==> src/rtl/tdc_pkg.sv <==
// Shared types and width helpers for the TDC hamming-weight statistics block.
// Latency: n/a (types and constant functions only).
// Backpressure: n/a.
package tdc_pkg;

  typedef enum logic [1:0] {
    IDLE  = 2'd0,
    ACCUM = 2'd1,
    DUMP  = 2'd2
  } stats_state_t;

  // Width of a hamming weight able to hold 0..n inclusive.
  function automatic int hw_w(input int n);
    return $clog2(n) + 1;
  endfunction

  // Bytes needed to carry a full-window sum that can never overflow.
  function automatic int sum_bytes(input int n, input int log_win);
    return (hw_w(n) + log_win + 7) / 8;
  endfunction

endpackage

==> src/rtl/tdc_byte_serializer.sv <==
// Parallel-load shadow register streamed out one byte at a time, index 0 first.
// Latency: load -> out_valid high on the next cycle with byte 0 already registered.
// Backpressure: out_byte/out_valid hold while out_ready is low; advance on valid&&ready.
module tdc_byte_serializer #(
  parameter  int NBYTES = 4,
  localparam int IDX_W  = $clog2(NBYTES)
) (
  input  logic                  clk,
  input  logic                  rst,
  input  logic                  clear,
  input  logic                  load,
  input  logic [NBYTES*8-1:0]   load_dat,
  input  logic                  out_ready,
  output logic [7:0]            out_byte,
  output logic                  out_valid,
  output logic                  last_acc
);

  logic [7:0]       shadow [NBYTES];
  logic [IDX_W-1:0] byte_idx;
  logic [IDX_W-1:0] nxt_idx;
  logic             accept;

  assign accept   = out_valid && out_ready;
  assign last_acc = accept && (byte_idx == IDX_W'(NBYTES - 1));
  assign nxt_idx  = byte_idx + 1'b1;

  // Shadow capture at window close, then byte-by-byte walk gated by the consumer.
  always_ff @(posedge clk or posedge rst) begin
    if (rst) begin
      for (int i = 0; i < NBYTES; i++) shadow[i] <= '0;
      byte_idx  <= '0;
      out_byte  <= '0;
      out_valid <= 1'b0;
    end else if (clear) begin
      for (int i = 0; i < NBYTES; i++) shadow[i] <= '0;
      byte_idx  <= '0;
      out_byte  <= '0;
      out_valid <= 1'b0;
    end else if (load) begin
      for (int i = 0; i < NBYTES; i++) shadow[i] <= load_dat[i*8 +: 8];
      byte_idx  <= '0;
      out_byte  <= load_dat[7:0];
      out_valid <= 1'b1;
    end else if (accept) begin
      if (last_acc) begin
        byte_idx  <= '0;
        out_valid <= 1'b0;
      end else begin
        byte_idx <= nxt_idx;
        out_byte <= shadow[nxt_idx];
      end
    end
  end

endmodule

==> src/rtl/tdc_hw_stats.sv <==
// Windowed sum/min/max of TDC hamming weights, streamed out as bytes (sum LSB first, min, max).
// Latency: last sample of a window -> first result byte valid exactly 1 cycle later.
// Backpressure: out_ready low stalls the byte stream; samples outside ACCUM are dropped and flagged.
module tdc_hw_stats
  import tdc_pkg::*;
#(
  parameter  int N       = 64,
  parameter  int LOG_WIN = 8,
  localparam int HW_W    = hw_w(N)
) (
  input  logic            clk,
  input  logic            rst,
  input  logic            start,
  input  logic            abort,
  input  logic [HW_W-1:0] hw,
  input  logic            hw_valid,
  output logic [7:0]      out_byte,
  output logic            out_valid,
  input  logic            out_ready,
  output logic            busy,
  output logic            dropped
);

  localparam int SUM_W  = HW_W + LOG_WIN;
  localparam int SUM_B  = sum_bytes(N, LOG_WIN);
  localparam int NBYTES = SUM_B + 2;
  localparam logic [LOG_WIN-1:0] CNT_LAST = '1;

  stats_state_t         state, state_nxt;
  logic [LOG_WIN-1:0]   cnt;
  logic [SUM_W-1:0]     sum, sum_nxt;
  logic [HW_W-1:0]      min_q, max_q, min_nxt, max_nxt;
  logic                 acc_init, acc_en, win_close, ser_clear, last_acc;
  logic [NBYTES*8-1:0]  load_dat;

  // Running statistics with the current sample folded in.
  always_comb begin
    sum_nxt = sum + SUM_W'(hw);
    min_nxt = (hw < min_q) ? hw : min_q;
    max_nxt = (hw > max_q) ? hw : max_q;
  end

  // Result bytes as the serializer expects them: padded sum, then min, then max.
  assign load_dat = {8'(max_nxt), 8'(min_nxt), (SUM_B*8)'(sum_nxt)};

  // State register.
  always_ff @(posedge clk or posedge rst) begin
    if (rst) state <= IDLE;
    else     state <= state_nxt;
  end

  // Next-state and control decode; abort overrides everything.
  always_comb begin
    state_nxt = state;
    acc_init  = 1'b0;
    acc_en    = 1'b0;
    win_close = 1'b0;
    ser_clear = 1'b0;
    if (abort) begin
      state_nxt = IDLE;
      ser_clear = 1'b1;
    end else begin
      case (state)
        IDLE: begin
          if (start) begin
            state_nxt = ACCUM;
            acc_init  = 1'b1;
          end
        end
        ACCUM: begin
          if (hw_valid) begin
            acc_en = 1'b1;
            if (cnt == CNT_LAST) begin
              win_close = 1'b1;
              state_nxt = DUMP;
            end
          end
        end
        DUMP: begin
          if (last_acc) state_nxt = IDLE;
        end
        default: state_nxt = IDLE;
      endcase
    end
  end

  // Accumulators: cleared on arm/abort, updated per accepted sample.
  always_ff @(posedge clk or posedge rst) begin
    if (rst) begin
      cnt   <= '0;
      sum   <= '0;
      min_q <= '1;
      max_q <= '0;
    end else if (abort || acc_init) begin
      cnt   <= '0;
      sum   <= '0;
      min_q <= '1;
      max_q <= '0;
    end else if (acc_en) begin
      cnt   <= cnt + 1'b1;
      sum   <= sum_nxt;
      min_q <= min_nxt;
      max_q <= max_nxt;
    end
  end

  // Sticky drop flag: set by any sample outside ACCUM, cleared by an accepted start.
  always_ff @(posedge clk or posedge rst) begin
    if (rst)                              dropped <= 1'b0;
    else if (hw_valid && state != ACCUM)  dropped <= 1'b1;
    else if (acc_init)                    dropped <= 1'b0;
  end

  assign busy = (state != IDLE);

  tdc_byte_serializer #(
    .NBYTES (NBYTES)
  ) u_ser (
    .clk       (clk),
    .rst       (rst),
    .clear     (ser_clear),
    .load      (win_close),
    .load_dat  (load_dat),
    .out_ready (out_ready),
    .out_byte  (out_byte),
    .out_valid (out_valid),
    .last_acc  (last_acc)
  );

endmodule

==> config.mk <==
export PLATFORM = asap7
export DESIGN_NAME = tdc_hw_stats
export DESIGN_NICKNAME = d
export VERILOG_FILES = /design/src/rtl/tdc_pkg.sv /design/src/rtl/tdc_byte_serializer.sv /design/src/rtl/tdc_hw_stats.sv
export SDC_FILE = /design/constraint.sdc
export NUM_CORES = 1
export LEC_CHECK = 0
export BUFFER_PORTS_ARGS = -buffer_cell BUFx2_ASAP7_75t_R
export CAP_MARGIN = 5
export CORE_ASPECT_RATIO = 1.75
export CORE_MARGIN = 1.5
export CORE_UTILIZATION = 24
export CORNER = WC
export CTS_BUF_LIST = BUFx4_ASAP7_75t_R
export DETAILED_ROUTE_END_ITERATION = 10
export MAX_ROUTING_LAYER = M5
export PLACE_DENSITY = 0.36
export SLEW_MARGIN = 0
export SYNTH_ARGS = -nofsm -noshare
export SYNTH_HDL_FRONTEND = slang
export SYNTH_SLANG_ARGS = --single-unit
==> constraint.sdc <==
# times in ps, capacitances in fF
create_clock -name clk -period 645 [get_ports clk]
set_input_delay 129 -clock clk [delete_from_list [all_inputs] [get_ports clk]]
set_output_delay 129 -clock clk [all_outputs]
set_load 1 [all_outputs]
## Word level (Yosys, flattened, before mapping)

Index checks and enable logic that the tools add are counted.

| storage, ports and cells | value |
|---|---|
| bits in registers | 83 |
| bits of input ports | 13 |
| output and inout port bits | 11 |
| logic and storage cells | 90 |

| cells by class | value |
|---|---|
| add/sub/neg operators | 3 |
| magnitude comparators | 3 |
| equality and inequality tests | 10 |
| muxes and demuxes | 46 |
| bitwise logic cells | 1 |
| reduce and logical (&&, ||, !) cells | 14 |

Operator list:

| kind | number |
|---|---|
| $mux 32 | 2 |
| $mux 8 | 8 |
| $mux 7 | 6 |
| $mux 15 | 2 |
| $mux 2 | 9 |
| $mux 1 | 17 |
| $bmux 8 s2 | 1 |
| $add 15x7->15 | 1 |
| $ne 3x3->1 const B | 4 |
| $add 8x1->8 const B | 1 |
| $eq 8x8->1 const B | 1 |
| $reduce_bool 2->1 | 4 |
| $gt 7x7->1 | 1 |
| $lt 7x7->1 | 1 |
| $pmux 2 s3 | 1 |
| $reduce_bool 3->1 | 2 |
| $eq 2x2->1 const B | 2 |
| $reduce_and 2->1 | 2 |
| $reduce_and 4->1 | 1 |
| $ge 3x3->1 const B | 1 |
| $logic_and 1x1->1 | 3 |
| $ne 3x2->1 const B | 1 |
| $not 2->3 | 1 |
| $add 2x1->2 const B | 1 |
| other kinds (4) | 4 |

## Longest topological paths before layout

Gate-level depths: netlist (run 1).

| depth | value |
|---|---|
| depth after elaboration | 9 |
| mapped depth | 10 |
| gate-level depth less buffers | 10 |

## Hierarchy

From an unflattened synthesis (run 1), not the netlist that was laid out.

| unflattened totals | value |
|---|---|
| cell total of the unflattened synthesis | 549 |
| area total of the unflattened synthesis | 75.262 um^2 |

Modules (own cells, without submodules):

| module | instances | cells each | area an instance (um^2) | seq. area each (um^2) |
|---|---|---|---|---|
| tdc_hw_stats | 1 | 333 | 44.265 | 15.163 |
| tdc_byte_serializer | 1 | 216 | 30.997 | 13.647 |

## Least setup slack after synthesis (run 1)

Ideal clock, no wire load.

| timing path | value |
|---|---|
| path kind | input to register |
| start point | input port hw[0] |
| end point | register sum[6] |
| setup time | 11.2 ps |
| data arrival time | 556.9 ps |
| required time | 633.8 ps |
| setup slack | 77.0 ps |
| cell stages on the path | 10 |
| buffers on the path | 2 |
| cell sequence | BUFx2 AND2x2 FAx1 INVx1 MAJx2 AO221x1 NAND2x1 XNOR2x2 OA211x2 BUFx2 |

| on the way | value |
|---|---|
| longest elaborated chain between the ends | 3 |

Ends and longest elaborated chain:

| what | RTL line | text |
|---|---|---|
| start: declaration | tdc_hw_stats.sv:15 | `input logic [HW_W-1:0] hw,` |
| $add 15x7->15 | tdc_hw_stats.sv:38 | `sum_nxt = sum + SUM_W'(hw);` |
| $mux 15 | tdc_hw_stats.sv:99 | `end else if (acc_en) begin` |
| $mux 15 | tdc_hw_stats.sv:94 | `end else if (abort \|\| acc_init) begin` |
| end signal: assignment | tdc_hw_stats.sv:101 | `sum <= sum_nxt;` |
| end: declaration | tdc_hw_stats.sv:31 | `logic [SUM_W-1:0] sum, sum_nxt;` |

No other way between the ends. The select of a mux whose other input is x is not followed.
A chain may end at the register's enable or synchronous reset.

## Worst setup path in the final report (run 1)

| timing path | value |
|---|---|
| start point | register sum[0] |
| end point | register u_ser.out_byte[6] |

| on the way | value |
|---|---|
| longest elaborated chain between the ends | 3 |

Ends and longest elaborated chain:

| what | RTL line | text |
|---|---|---|
| $add 15x7->15 | tdc_hw_stats.sv:38 |  |
| $mux 8 | tdc_byte_serializer.sv:40 | `end else if (load) begin` |
| $mux 8 | tdc_byte_serializer.sv:35 | `end else if (clear) begin` |
| end signal: assignment | tdc_byte_serializer.sv:43 | `out_byte <= load_dat[7:0];` |
| end signal: assignment | tdc_byte_serializer.sv:51 | `out_byte <= shadow[nxt_idx];` |
| end: declaration | tdc_byte_serializer.sv:14 | `output logic [7:0] out_byte,` |

No other way between the ends.

==> Implementation_results.wiki, run 1 <==
{| class="wikitable"
! Metric !! Value
|-
| Total Routed Length || 1.82 mm
|-
| Setup Skew || 6.69 ps
|-
| Number of failing hold endpoints at the final stage || 0
|-
| Top cells by area, synth || DFFASRHQNx1_ASAP7_75t_R 41%, OR3x1_ASAP7_75t_R 4.1%, AND3x1_ASAP7_75t_R 3.9%, AOI21x1_ASAP7_75t_R 3.7%, NAND2x1_ASAP7_75t_R 3.6%
|-
| Global-route total usage across every layer || 7.28%
|-
| DR WL/cell || ~2.4 um
|-
| Post-synthesis instance total || 492
|-
| IO Count || 24
|-
| Clock-pin transition on the worst setup and hold timing paths || 39 ps
|-
| Initial standard-cell utilization of the core || 24.2%
|-
| Data arrival time of the critical path || 651 ps
|-
| Die width || 15.9 um
|-
| Post-DP HPWL || roughly 1.4 mm
|-
| Fraction of layout cells with a size suffix above 1 || roughly 30%
|-
| Number of nets still failing antenna checks after routing || 0
|-
| Nature of the critical path startpoint || flop
|-
| Die boundary height || 25.5 um
|-
| Actual transition at the worst max-transition pin || 258 ps
|-
| Number of max-slew violations in the final report || 0
|-
| Max IR drop VDD || 622 uV
|-
| Result of the run || finished clean
|-
| Net switching fraction of the power || 38.9%
|-
| Most common cell in the netlist || DFFASRHQNx1_ASAP7_75t_R
|-
| DR WL M3 || 1.07 mm
|-
| RSZ-0062 raised after global routing || no
|-
| M2 Routed Length || 639 um
|-
| Instance count after placement with tap cells included || 738
|-
| Filler cell count || about 1400
|-
| Antenna diode count || 0
|-
| DIE AREA || 406 um2
|-
| Pin count of the biggest net entering global routing || 39
|-
| Final period demand of the worst path || 556 ps
|-
| Setup Buffers After CTS || 0
|-
| Master cell of the clock root buffer || BUFx4_ASAP7_75t_R
|-
| Number of buffers inserted by port buffering || 23
|-
| Vias after detailed routing || 4880
|-
| Count of TritonRoute iterations in the first routing pass || 3
|-
| P_leak || approximately 760 nW
|-
| Data required time at the worst endpoint || approximately 740 ps
|-
| Synth area leader || DFFASRHQNx1_ASAP7_75t_R
|-
| Placed Instance Area || between 70 and 80 um2
|-
| Post-synthesis sequential element count || 76
|-
| Clock tree from TritonCTS || built
|-
| Warning count from the yosys run || 1
|-
| Worst relative slew slack || 19.3%
|-
| Top post-synthesis cells by count || 76 x DFFASRHQNx1_ASAP7_75t_R, 52 x INVx1_ASAP7_75t_R, 33 x OR3x1_ASAP7_75t_R
|-
| Total negative slack for setup checks || 0 ps
|-
| Relative contribution of sequential cells to total power || between 40% and 50%
|-
| Mapped cell area || between 60 and 70 um2
|-
| H-tree Lvls || 3
|-
| Hold-fix buffer count after cts || 0
|-
| GR Overflow Total || 0
|-
| Synthesis-to-layout area growth || 14.0%
|-
| Type of the worst min-delay path || input port to asynchronous set/reset pin
|-
| Worst Setup Path Type || flop to flop
|-
| Number of standard cells in the final layout excluding fillers || approximately 750
|-
| Wire length of the first global-routing pass || approximately 2.7 mm
|-
| Share of the synthesized area in the top cell type || 41.3%
|-
| Final std cell area, no fill || 79.5 um2
|-
| Prevailing post-synth register cell || DFFASRHQNx1_ASAP7_75t_R
|-
| Max-capacitance violation count || 0
|-
| Clock Sinks || 76
|-
| Iteration-0 DRC count of the detailed router || 96
|-
| Drc violations || 0
|-
| Synth cell types || 41
|-
| Async S/R FF share, synth || 100%
|-
| Share of the clock period used by the worst path after layout || a little under nine tenths
|-
| Pwr dens || 2180 nW/um2
|-
| Clock power share || 38.0%
|-
| Design internal power || 0.105 mW
|-
| Worst-skew pair later-pin latency || 99 ps
|-
| Routability Congestion || 0.553
|-
| Detail Route M4 WL || 47 um
|-
| Number of rows created at floorplan || 83
|-
| Logic pwr share || 21.1%
|-
| Worst-path maximum fanout || 4
|-
| Net switching component of the power || 0.0674 mW
|-
| Setup violation total in the final timing report || 0
|-
| Via count normalized by instance count || 6.47
|-
| Buffer levels on the longest clock path || 2
|-
| Portion of the post-synthesis area used by sequential elements || 41.3%
|-
| CP Capture Type || flop
|-
| Number of global-route vias before repair || 4439
|-
| Fmax || 1800 MHz
|-
| Core Footprint || 288 um2
|-
| Final nets || 597
|-
| Post-CTS sizing || 0
|-
| Number of CTS-inserted buffers || 9
|-
| Synthesized area per cell || roughly 0.14 um2
|}
[final cells by class]
cell class | instances | area (um2) | share of cell area (%)
Multi-Input combinational cell | 323 | 35.4 | 44.5
Sequential cell | 76 | 28.8 | 36.3
Tap cell | 166 | 4.84 | 6.09
Tie cell | 76 | 3.32 | 4.18
Timing Repair Buffer | 43 | 3.21 | 4.04
Inverter | 54 | 2.45 | 3.08
Clock buffer | 9 | 0.919 | 1.16
Clock inverter | 7 | 0.525 | 0.660
[power by group through the flow]
stage | clock network [mW] | logic [mW] | registers [mW]
after floorplan | 0 | 0.0301 | 0.0726
final | 0.0658 | 0.0366 | 0.0710
after global routing | 0.0726 | 0.0390 | 0.0711
after CTS | 0.0684 | 0.0373 | 0.0710
after global placement | 0 | 0.0371 | 0.0731
after detailed placement | 0 | 0.0372 | 0.0731
[cell families (layout without fill, tap and decap cells)]
family / Yosys count / in the layout / synth area share [%]
and+or+nand+nor: 157 / 157 / 20.9
AOI/OAI and AO/OA: 134 / 134 / 22.6
buffers and inverters: 92 / 113 / 7.86
DFF: 76 / 76 / 41.3
xor gates and xnor gates: 24 / 24 / 5.58
adders and majority gates: 8 / 8 / 1.61
other: 1 / 76 / 0.0627
[layer usage]
layer | up-vias | track usage, % | part of all wire (%)
M1 | 1805 | - | -
M2 | 2922 | 10.5 | 35
M3 | 117 | 13.2 | 59
M4 | 36 | 1.04 | 2.6
M5 | 0 | 2.04 | 2.9
M6 | 0 | - | 0
M7 | - | - | 0
[worst paths after layout]
kind,from,end,slack (ps),depth (start not counted)
worst max-delay path,sum[0],u_ser.out_byte[6],89,10
min in group clk,hw_valid,dropped,80,3
worst min-delay path,rst,sum[13],62,2
worst min register to register,u_ser.shadow[20],u_ser.shadow[20],81,1
worst max register to register,sum[0],u_ser.out_byte[6],89,10
max in group asynchronous,rst,sum[2],397,3
[registers in the layout, summed over array words and instances, names as in the netlist]
register	cells
u_ser.shadow	25
max_q	7
dropped	1
u_ser.out_byte	8
min_q	7
cnt	8
u_ser.out_valid	1
state	2
u_ser.byte_idx	2
sum	15
[worst max-delay path, cell delays in order, from the launching register on]
cell	delay [ps]
DFFASRHQNx1_ASAP7_75t_R	120
INVx1_ASAP7_75t_R	29
AND2x2_ASAP7_75t_R	41
FAx1_ASAP7_75t_R	44
INVx1_ASAP7_75t_R	28
MAJx2_ASAP7_75t_R	51
AO221x1_ASAP7_75t_R	58
NAND2x1_ASAP7_75t_R	39
XNOR2x2_ASAP7_75t_R	68
AO21x1_ASAP7_75t_R	35
OA21x2_ASAP7_75t_R	37
[cells in the final DEF, fill, tap and decap left out, types with 22 or more instances in the layout]
master                    n
TIEHIx1_ASAP7_75t_R      76
NAND2x1_ASAP7_75t_R      29
AND3x1_ASAP7_75t_R       31
INVx1_ASAP7_75t_R        51
AO21x1_ASAP7_75t_R       22
AOI21x1_ASAP7_75t_R      22
DFFASRHQNx1_ASAP7_75t_R  76
BUFx2_ASAP7_75t_R        38
OR3x1_ASAP7_75t_R        33
OA21x2_ASAP7_75t_R       24
AND2x2_ASAP7_75t_R       23
[metrics by stage]
step	hold slack (ps)	utilization, %	total power [mW]	setup slack (ps)
floorplan	77.4	-	0.103	35.0
global placement	81.6	27.1	0.110	52.0
detailed placement	83.1	27.1	0.110	47.4
CTS	62.1	27.6	0.177	88.1
global route	56.5	27.6	0.183	72.5
finish	61.7	27.6	0.173	88.6
Note: power is estimated with default switching activity, not from simulation.
==> inputs of run 2 (changes only) <==
==> constraint.sdc (replaced) <==
# times in ps, capacitances in fF
create_clock -name clk -period 540 [get_ports clk]
set_input_delay 108 -clock clk [delete_from_list [all_inputs] [get_ports clk]]
set_output_delay 108 -clock clk [all_outputs]
set_load 1 [all_outputs]
==> run 2 against run 1 <==
  * Global-route usage grew 0.21 points
  * Final cell count up 3.7%
  * Clock power grew 21%
  * Highest routed layer unchanged
==> Implementation_results.wiki, run 2 (synthesis gave the netlist of run 1 again) <==
{| class="wikitable"
! Metric !! Value
|-
| Buffer levels on the longest clock path || 2 (unchanged)
|-
| Pin count of the biggest net entering global routing || 45 (+15%)
|-
| Instance count after placement with tap cells included || 766 (+3.8%)
|-
| Result of the run || finished clean
|-
| Pwr dens || 2570 nW/um2 (+18%)
|-
| Number of CTS-inserted buffers || 9 (unchanged)
|-
| Fmax || 1920 MHz (+6.9%)
|-
| Reg2reg path depth || 7 (-3)
|-
| Worst-skew pair later-pin latency || 101 ps (+2 ps)
|-
| Commonest non-fill, non-tap cells in the layout || 76 x DFFASRHQNx1_ASAP7_75t_R, 76 x TIEHIx1_ASAP7_75t_R, 58 x BUFx2_ASAP7_75t_R
|-
| Final period demand of the worst path || 521 ps (-35.9 ps)
|-
| GR Overflow Total || 0 (unchanged)
|-
| Count of TritonRoute iterations in the first routing pass || 2 (-1)
|-
| Post-DP HPWL || 1.42 mm (+3.0%)
|-
| Max IR drop VDD || 845 uV (+36%)
|-
| Total Routed Length || 1.86 mm (+2.3%)
|-
| Setup Buffers After CTS || 0 (unchanged)
|-
| Clock tree from TritonCTS || built
|-
| Nature of the critical path startpoint || flop
|-
| Max-capacitance violation count || 0 (unchanged)
|-
| Number of failing hold endpoints at the final stage || 0 (unchanged)
|-
| Number of max-slew violations in the final report || 0 (unchanged)
|-
| Vias after detailed routing || 4910 (+0.61%)
|-
| Fraction of layout cells with a size suffix above 1 || 32.8% (+3.2 points)
|-
| Hold-fix buffer count after cts || 0 (unchanged)
|-
| Antenna diode count || 0 (unchanged)
|-
| Actual transition at the worst max-transition pin || 182 ps (-75.7 ps)
|-
| Routability Congestion || 0.532 (-3.7%)
|-
| Number of buffers inserted by port buffering || 23 (unchanged)
|-
| Critical path destination || u_ser.shadow[20]
|-
| Master cell of the clock root buffer || BUFx4_ASAP7_75t_R
|-
| Filler cell count || 1364 (-0.73%)
|-
| Drc violations || 0 (unchanged)
|-
| H-tree Lvls || 3 (unchanged)
|-
| Via count normalized by instance count || 6.28 (-3.0%)
|-
| Worst relative slew slack || 43.0% (+24 points)
|-
| Iteration-0 DRC count of the detailed router || 93 (-3.1%)
|-
| Largest registers ranked by flip-flop count || u_ser.shadow (25), sum (15)
|-
| Worst-path maximum fanout || 6 (+2)
|-
| Data arrival time of the critical path || 590 ps (-61 ps)
|-
| Data required time at the worst endpoint || 609 ps (-130 ps)
|-
| Post-CTS sizing || 0 (unchanged)
|-
| Type of the worst min-delay path || input port to asynchronous set/reset pin
|-
| Number of rows created at floorplan || 83 (unchanged)
|-
| Register-to-register setup slack || 19 ps (-69 ps)
|-
| Crit Reg-Reg Startpoint || sum[1]
|-
| DR WL/cell || 2.37 um (-1.4%)
|-
| Least setup slack across all paths after layout || 19.5 ps (-69.1 ps)
|-
| Wire length of the first global-routing pass || 2.75 mm (+2.7%)
|-
| Core Footprint || 288 um2 (unchanged)
|-
| Synthesis-to-layout area growth || 17.6%
|-
| IO Count || 24 (unchanged)
|-
| Number of standard cells in the final layout excluding fillers || 782 (+3.7%)
|-
| Die width || 15.9 um (unchanged)
|-
| Setup violation total in the final timing report || 0 (unchanged)
|-
| CP Capture Type || flop
|-
| Number of flip-flops under the largest register name || 25 (unchanged)
|-
| Minimum setup slack after placement || -16.7 ps (-64.1 ps)
|-
| Global-route total usage across every layer || 7.50% (+0.21 points)
|-
| Reg-to-Reg End || u_ser.shadow[20]
|-
| P_leak || 818 nW (+7.1%)
|-
| Final nets || 625 (+4.7%)
|-
| Number of global-route vias before repair || 4604 (+3.7%)
|-
| Reg with most FFs || u_ser.shadow
|-
| Die boundary height || 25.5 um (unchanged)
|-
| Number of nets still failing antenna checks after routing || 0 (unchanged)
|-
| RSZ-0062 raised after global routing || no
|-
| Clock-pin transition on the worst setup and hold timing paths || 38 ps (about the same)
|-
| Worst Setup Path Type || flop to flop
|-
| Clock Sinks || 76 (unchanged)
|-
| Setup Skew || 8.04 ps (+1.35 ps)
|-
| Initial standard-cell utilization of the core || 24.2% (unchanged)
|-
| DIE AREA || 406 um2 (unchanged)
|-
| Critical path origin || sum[1]
|-
| Share of the clock period used by the worst path after layout || 96.4% (+10 points)
|}
[run 2: cell count changes in the layout (fill, tap and decap cells not counted), moves of 2 or more]
cell                before  now
BUFx6f_ASAP7_75t_R       0    5
BUFx3_ASAP7_75t_R        5    7
INVx4_ASAP7_75t_R        2    4
BUFx2_ASAP7_75t_R       38   58
[run 2: per-stage QoR]
| step | power (mW) | hold slack [ps] | util, % | area, um2 | setup TNS [ps] |
|---|---|---|---|---|---|
| 6_report | 0.211 | 46.1 | 28.5 | 82.0 | 0 |
| 3_3_place_gp | 0.135 | 82.4 | 28.0 | 80.6 | -35.5 |
| 4_1_cts | 0.214 | 42.6 | 28.5 | 82.0 | 0 |
| 2_1_floorplan | 0.123 | 77.4 | - | 73.1 | 0 |
| 5_1_grt | 0.221 | 42.6 | 28.5 | 82.0 | 0 |
| 3_5_place_dp | 0.135 | 82.8 | 28.0 | 80.6 | -41.6 |
[run 2: worst min path at each step]
stage / cells after the start / to / from
final: 2 / max_q[0] / rst
after global routing: 2 / max_q[2] / rst
after CTS: 2 / max_q[0] / rst
after detailed placement: 1 / u_ser.out_byte[7] / u_ser.out_byte[7]
after global placement: 1 / u_ser.out_byte[7] / u_ser.out_byte[7]
after floorplan: 1 / u_ser.shadow[10] / u_ser.shadow[10]
[run 2: worst max-delay path: stages, from the launching register on]
cell	delay (ps)
DFFASRHQNx1_ASAP7_75t_R	108
OA211x2_ASAP7_75t_R	72
OR4x1_ASAP7_75t_R	67
AO32x1_ASAP7_75t_R	74
BUFx3_ASAP7_75t_R	51
OR3x1_ASAP7_75t_R	56
XNOR2x1_ASAP7_75t_R	37
OAI22x1_ASAP7_75t_R	23
[run 2: final cells by class]
cell class                      instances  area (um2)  area share [%]
Tap cell                              166        4.84            5.90
Inverter                               54        2.45            2.99
Clock buffer                            9       0.919            1.12
Sequential cell                        76        28.8            35.1
Clock inverter                          7       0.525           0.640
Timing Repair Buffer                   71        5.69            6.93
Tie cell                               76        3.32            4.05
Multi-Input combinational cell        323        35.5            43.2
[run 2: where the power goes]
part	internal [mW]	total, mW	switching, mW	leakage (nW)
Sequential	0.0815	0.0844	0.00273	151
Clock	0.0276	0.0796	0.0519	22.6
Combinational	0.0188	0.0469	0.0275	645
Total	0.128	0.211	0.0821	818
[run 2: metal layers]
layer  vias up  global-route usage (%)  wire, um  share of wire, %
M3         126                    13.7      1090                59
M2        2893                    10.7       651                35
M5           0                    1.63        40               2.2
M1        1859                       -         -                 -
M7           -                       -         0                 0
M6           0                       -         0                 0
M4          32                    1.54        70               3.8
==> inputs of run 3 (changes only) <==
--- a/config.mk
+++ b/config.mk
@@ -5,7 +5,6 @@
 export SDC_FILE = /design/constraint.sdc
 export NUM_CORES = 1
 export LEC_CHECK = 0
-export BUFFER_PORTS_ARGS = -buffer_cell BUFx2_ASAP7_75t_R
 export CAP_MARGIN = 5
 export CORE_ASPECT_RATIO = 1.75
 export CORE_MARGIN = 1.5
@@ -13,7 +12,7 @@
 export CORNER = WC
 export CTS_BUF_LIST = BUFx4_ASAP7_75t_R
 export DETAILED_ROUTE_END_ITERATION = 10
-export MAX_ROUTING_LAYER = M5
+export DONT_BUFFER_PORTS = 1
 export PLACE_DENSITY = 0.36
 export SLEW_MARGIN = 0
 export SYNTH_ARGS = -nofsm -noshare
==> run 3 against run 2 <==
  * Highest routed layer unchanged
  * Die area is the same
  * Utilization shrank 1.1 points
  * Non-clock buffer count shrank 40
  * Clock-buffer cell count is the same
  * Combinational power shrank 17%
  * Clock power shrank 2%
  * Worst setup slack gained 2.2 ps
  * Register-to-register slack gained 2 ps
  * Via count shrank 2.9%
  * Critical path type unchanged
  * Sequential share of layout area grew 1.4 points
  * Wire length shrank 5.7%
  * Hold slack lost 30 ps
  * Largest power group unchanged
==> Implementation_results.wiki, run 3 (synthesis gave the netlist of run 1 again) <==
{| class="wikitable"
! Metric !! Value
|-
| Result of the run || finished clean
|-
| Number of max-slew violations in the final report || 0 (unchanged)
|-
| Max IR drop VDD || 815 uV (-3.5%)
|-
| DR WL M3 || 974 um (-11%)
|-
| P_leak || 767 nW (-6.2%)
|-
| Final nets || 585 (-6.4%)
|-
| Vias after detailed routing || 4768 (-2.9%)
|-
| DR WL/cell || 2.36 um (-0.57%)
|-
| Number of rows created at floorplan || 83 (unchanged)
|-
| Reg with most FFs || u_ser.shadow
|-
| Data arrival time of the critical path || 587 ps (-2 ps)
|-
| Master cell of the clock root buffer || BUFx4_ASAP7_75t_R
|-
| Worst relative slew slack || 41.9% (-1.1 points)
|-
| Clock tree from TritonCTS || built
|-
| Clock Sinks || 76 (unchanged)
|-
| Buffer levels on the longest clock path || 2 (unchanged)
|-
| Routability Congestion || 0.520 (-2.3%)
|-
| Global-route total usage across every layer || 5.39% (-2.1 points)
|-
| Initial standard-cell utilization of the core || 24.2% (unchanged)
|-
| Data required time at the worst endpoint || 609 ps (about the same)
|-
| CP Capture Type || flop
|-
| Number of CTS-inserted buffers || 9 (unchanged)
|-
| Synthesis-to-layout area growth || 13.2%
|-
| Multi-input combinational cell area || 35.5 um2 (unchanged)
|-
| Core Footprint || 288 um2 (unchanged)
|-
| Filler cell count || 1371 (+0.51%)
|-
| Number of flip-flops under the largest register name || 25 (unchanged)
|-
| Antenna diode count || 0 (unchanged)
|-
| Post-CTS sizing || 0 (unchanged)
|-
| Worst Setup Path Type || flop to flop
|-
| Number of failing hold endpoints at the final stage || 0 (unchanged)
|-
| Post-DP HPWL || 1.34 mm (-5.3%)
|-
| Fmax || 1930 MHz (+0.43%)
|-
| Detail Route M4 WL || 83 um (+19%)
|-
| Clock-pin transition on the worst setup and hold timing paths || 40 ps (+2 ps)
|-
| DIE AREA || 406 um2 (unchanged)
|-
| IO Count || 24 (unchanged)
|-
| Number of buffers inserted by port buffering || 0 (-100%)
|-
| Die boundary height || 25.5 um (unchanged)
|-
| H-tree Lvls || 3 (unchanged)
|-
| Setup Skew || 6.94 ps (-1.10 ps)
|-
| Nature of the critical path startpoint || flop
|-
| Pwr dens || 2550 nW/um2 (-0.73%)
|-
| Setup Buffers After CTS || 0 (unchanged)
|-
| Number of global-route vias before repair || 4395 (-4.5%)
|-
| Final period demand of the worst path || 518 ps (-2.23 ps)
|-
| Total negative slack for setup checks || 0 ps (unchanged)
|-
| Post-layout power || 0.201 mW (-4.4%)
|-
| Fraction of layout cells with a size suffix above 1 || 28.1% (-4.7 points)
|-
| Actual transition at the worst max-transition pin || 186 ps (+3.48 ps)
|-
| Drc violations || 0 (unchanged)
|-
| Largest registers ranked by flip-flop count || u_ser.shadow (25), sum (15)
|-
| Commonest non-fill, non-tap cells in the layout || 76 x DFFASRHQNx1_ASAP7_75t_R, 76 x TIEHIx1_ASAP7_75t_R, 51 x INVx1_ASAP7_75t_R
|-
| Share of the clock period used by the worst path after layout || 96.0% (-0.41 points)
|-
| Via count normalized by instance count || 6.43 (+2.3%)
|-
| Count of TritonRoute iterations in the first routing pass || 3 (+1)
|-
| Setup violation total in the final timing report || 0 (unchanged)
|-
| Die width || 15.9 um (unchanged)
|-
| Type of the worst min-delay path || input port to flop
|-
| Iteration-0 DRC count of the detailed router || 124 (+33%)
|-
| RSZ-0062 raised after global routing || no
|-
| Register cell area after layout || 28.8 um2 (unchanged)
|-
| GR Overflow Total || 0 (unchanged)
|-
| Wire length of the first global-routing pass || 2.59 mm (-5.9%)
|-
| Total Routed Length || 1.75 mm (-5.7%)
|-
| Worst-path maximum fanout || 8 (+2)
|-
| Worst-skew pair later-pin latency || 100 ps (about the same)
|-
| M2 Routed Length || 642 um (-1.4%)
|-
| Hold-fix buffer count after cts || 0 (unchanged)
|-
| Pin count of the biggest net entering global routing || 37 (-18%)
|-
| Max-capacitance violation count || 0 (unchanged)
|-
| Number of nets still failing antenna checks after routing || 0 (unchanged)
|}
[run 3: cell count changes in the layout (fill, tap and decap cells not counted)]
cell,previous run,this run
BUFx2_ASAP7_75t_R,58,24
INVx3_ASAP7_75t_R,3,2
BUFx3_ASAP7_75t_R,7,2
BUFx6f_ASAP7_75t_R,5,3
INVx4_ASAP7_75t_R,4,5
BUFx5_ASAP7_75t_R,1,2
[run 3: path summary, 6_finish.rpt]
| kind | startpoint | slack (ps) | cells after the start | end |
|---|---|---|---|---|
| setup / recovery | sum[2] | 22 | 7 | u_ser.shadow[20] |
| hold / removal | hw[6] | 16 | 1 | u_ser.shadow[14] |
| setup reg to reg | sum[2] | 22 | 7 | u_ser.shadow[20] |
| hold reg to reg | u_ser.shadow[27] | 83 | 1 | u_ser.shadow[27] |
| max in group asynchronous | rst | 359 | 2 | sum[10] |
| min in group asynchronous | rst | 17 | 1 | u_ser.shadow[10] |
[run 3: layout make-up]
class	count	share of cell area, %
Multi-Input combinational cell	323	44.9
Tap cell	166	6.13
Clock inverter	7	0.683
Inverter	54	3.10
Tie cell	76	4.21
Sequential cell	76	36.5
Timing Repair Buffer	31	3.29
Clock buffer	9	1.16
[run 3: routing by layer]
| metal | global-route usage (%) | part of all wire [%] | vias up |
|---|---|---|---|
| M1 | - | - | 1781 |
| M2 | 10.8 | 37 | 2815 |
| M3 | 11.8 | 56 | 145 |
| M4 | 1.86 | 4.7 | 27 |
| M5 | 1.66 | 2.9 | 0 |
| M6 | 0 | 0 | 0 |
| M7 | 0 | 0 | - |
[run 3: report_power, final]
part / leakage [nW] / internal [mW] / switching (mW) / total, mW
registers: 151 / 0.0815 / 0.00278 / 0.0845
logic: 593 / 0.0153 / 0.0230 / 0.0389
clock network: 23.0 / 0.0278 / 0.0503 / 0.0781
[run 3: critical path, cell delays in order (launching register included)]
cell	delay [ps]
DFFASRHQNx1_ASAP7_75t_R	116
OA211x2_ASAP7_75t_R	61
OR4x1_ASAP7_75t_R	66
AO32x1_ASAP7_75t_R	70
BUFx3_ASAP7_75t_R	52
OR3x1_ASAP7_75t_R	59
XNOR2x1_ASAP7_75t_R	39
OAI22x1_ASAP7_75t_R	24
[run 3: stage by stage]
step / hold WS [ps] / utilization (%) / area [um2] / std cells / worst slack [ps]
floorplan: 77.4 / - / 73.1 / 567 / 8.14
global placement: 83.1 / 26.8 / 77.3 / 723 / 17.7
detailed placement: 84.2 / 26.8 / 77.3 / 723 / 13.8
CTS: 8.78 / 27.3 / 78.7 / 739 / 9.05
global route: 3.96 / 27.4 / 78.9 / 742 / 3.63
finish: 16.4 / 27.4 / 78.9 / 742 / 21.7
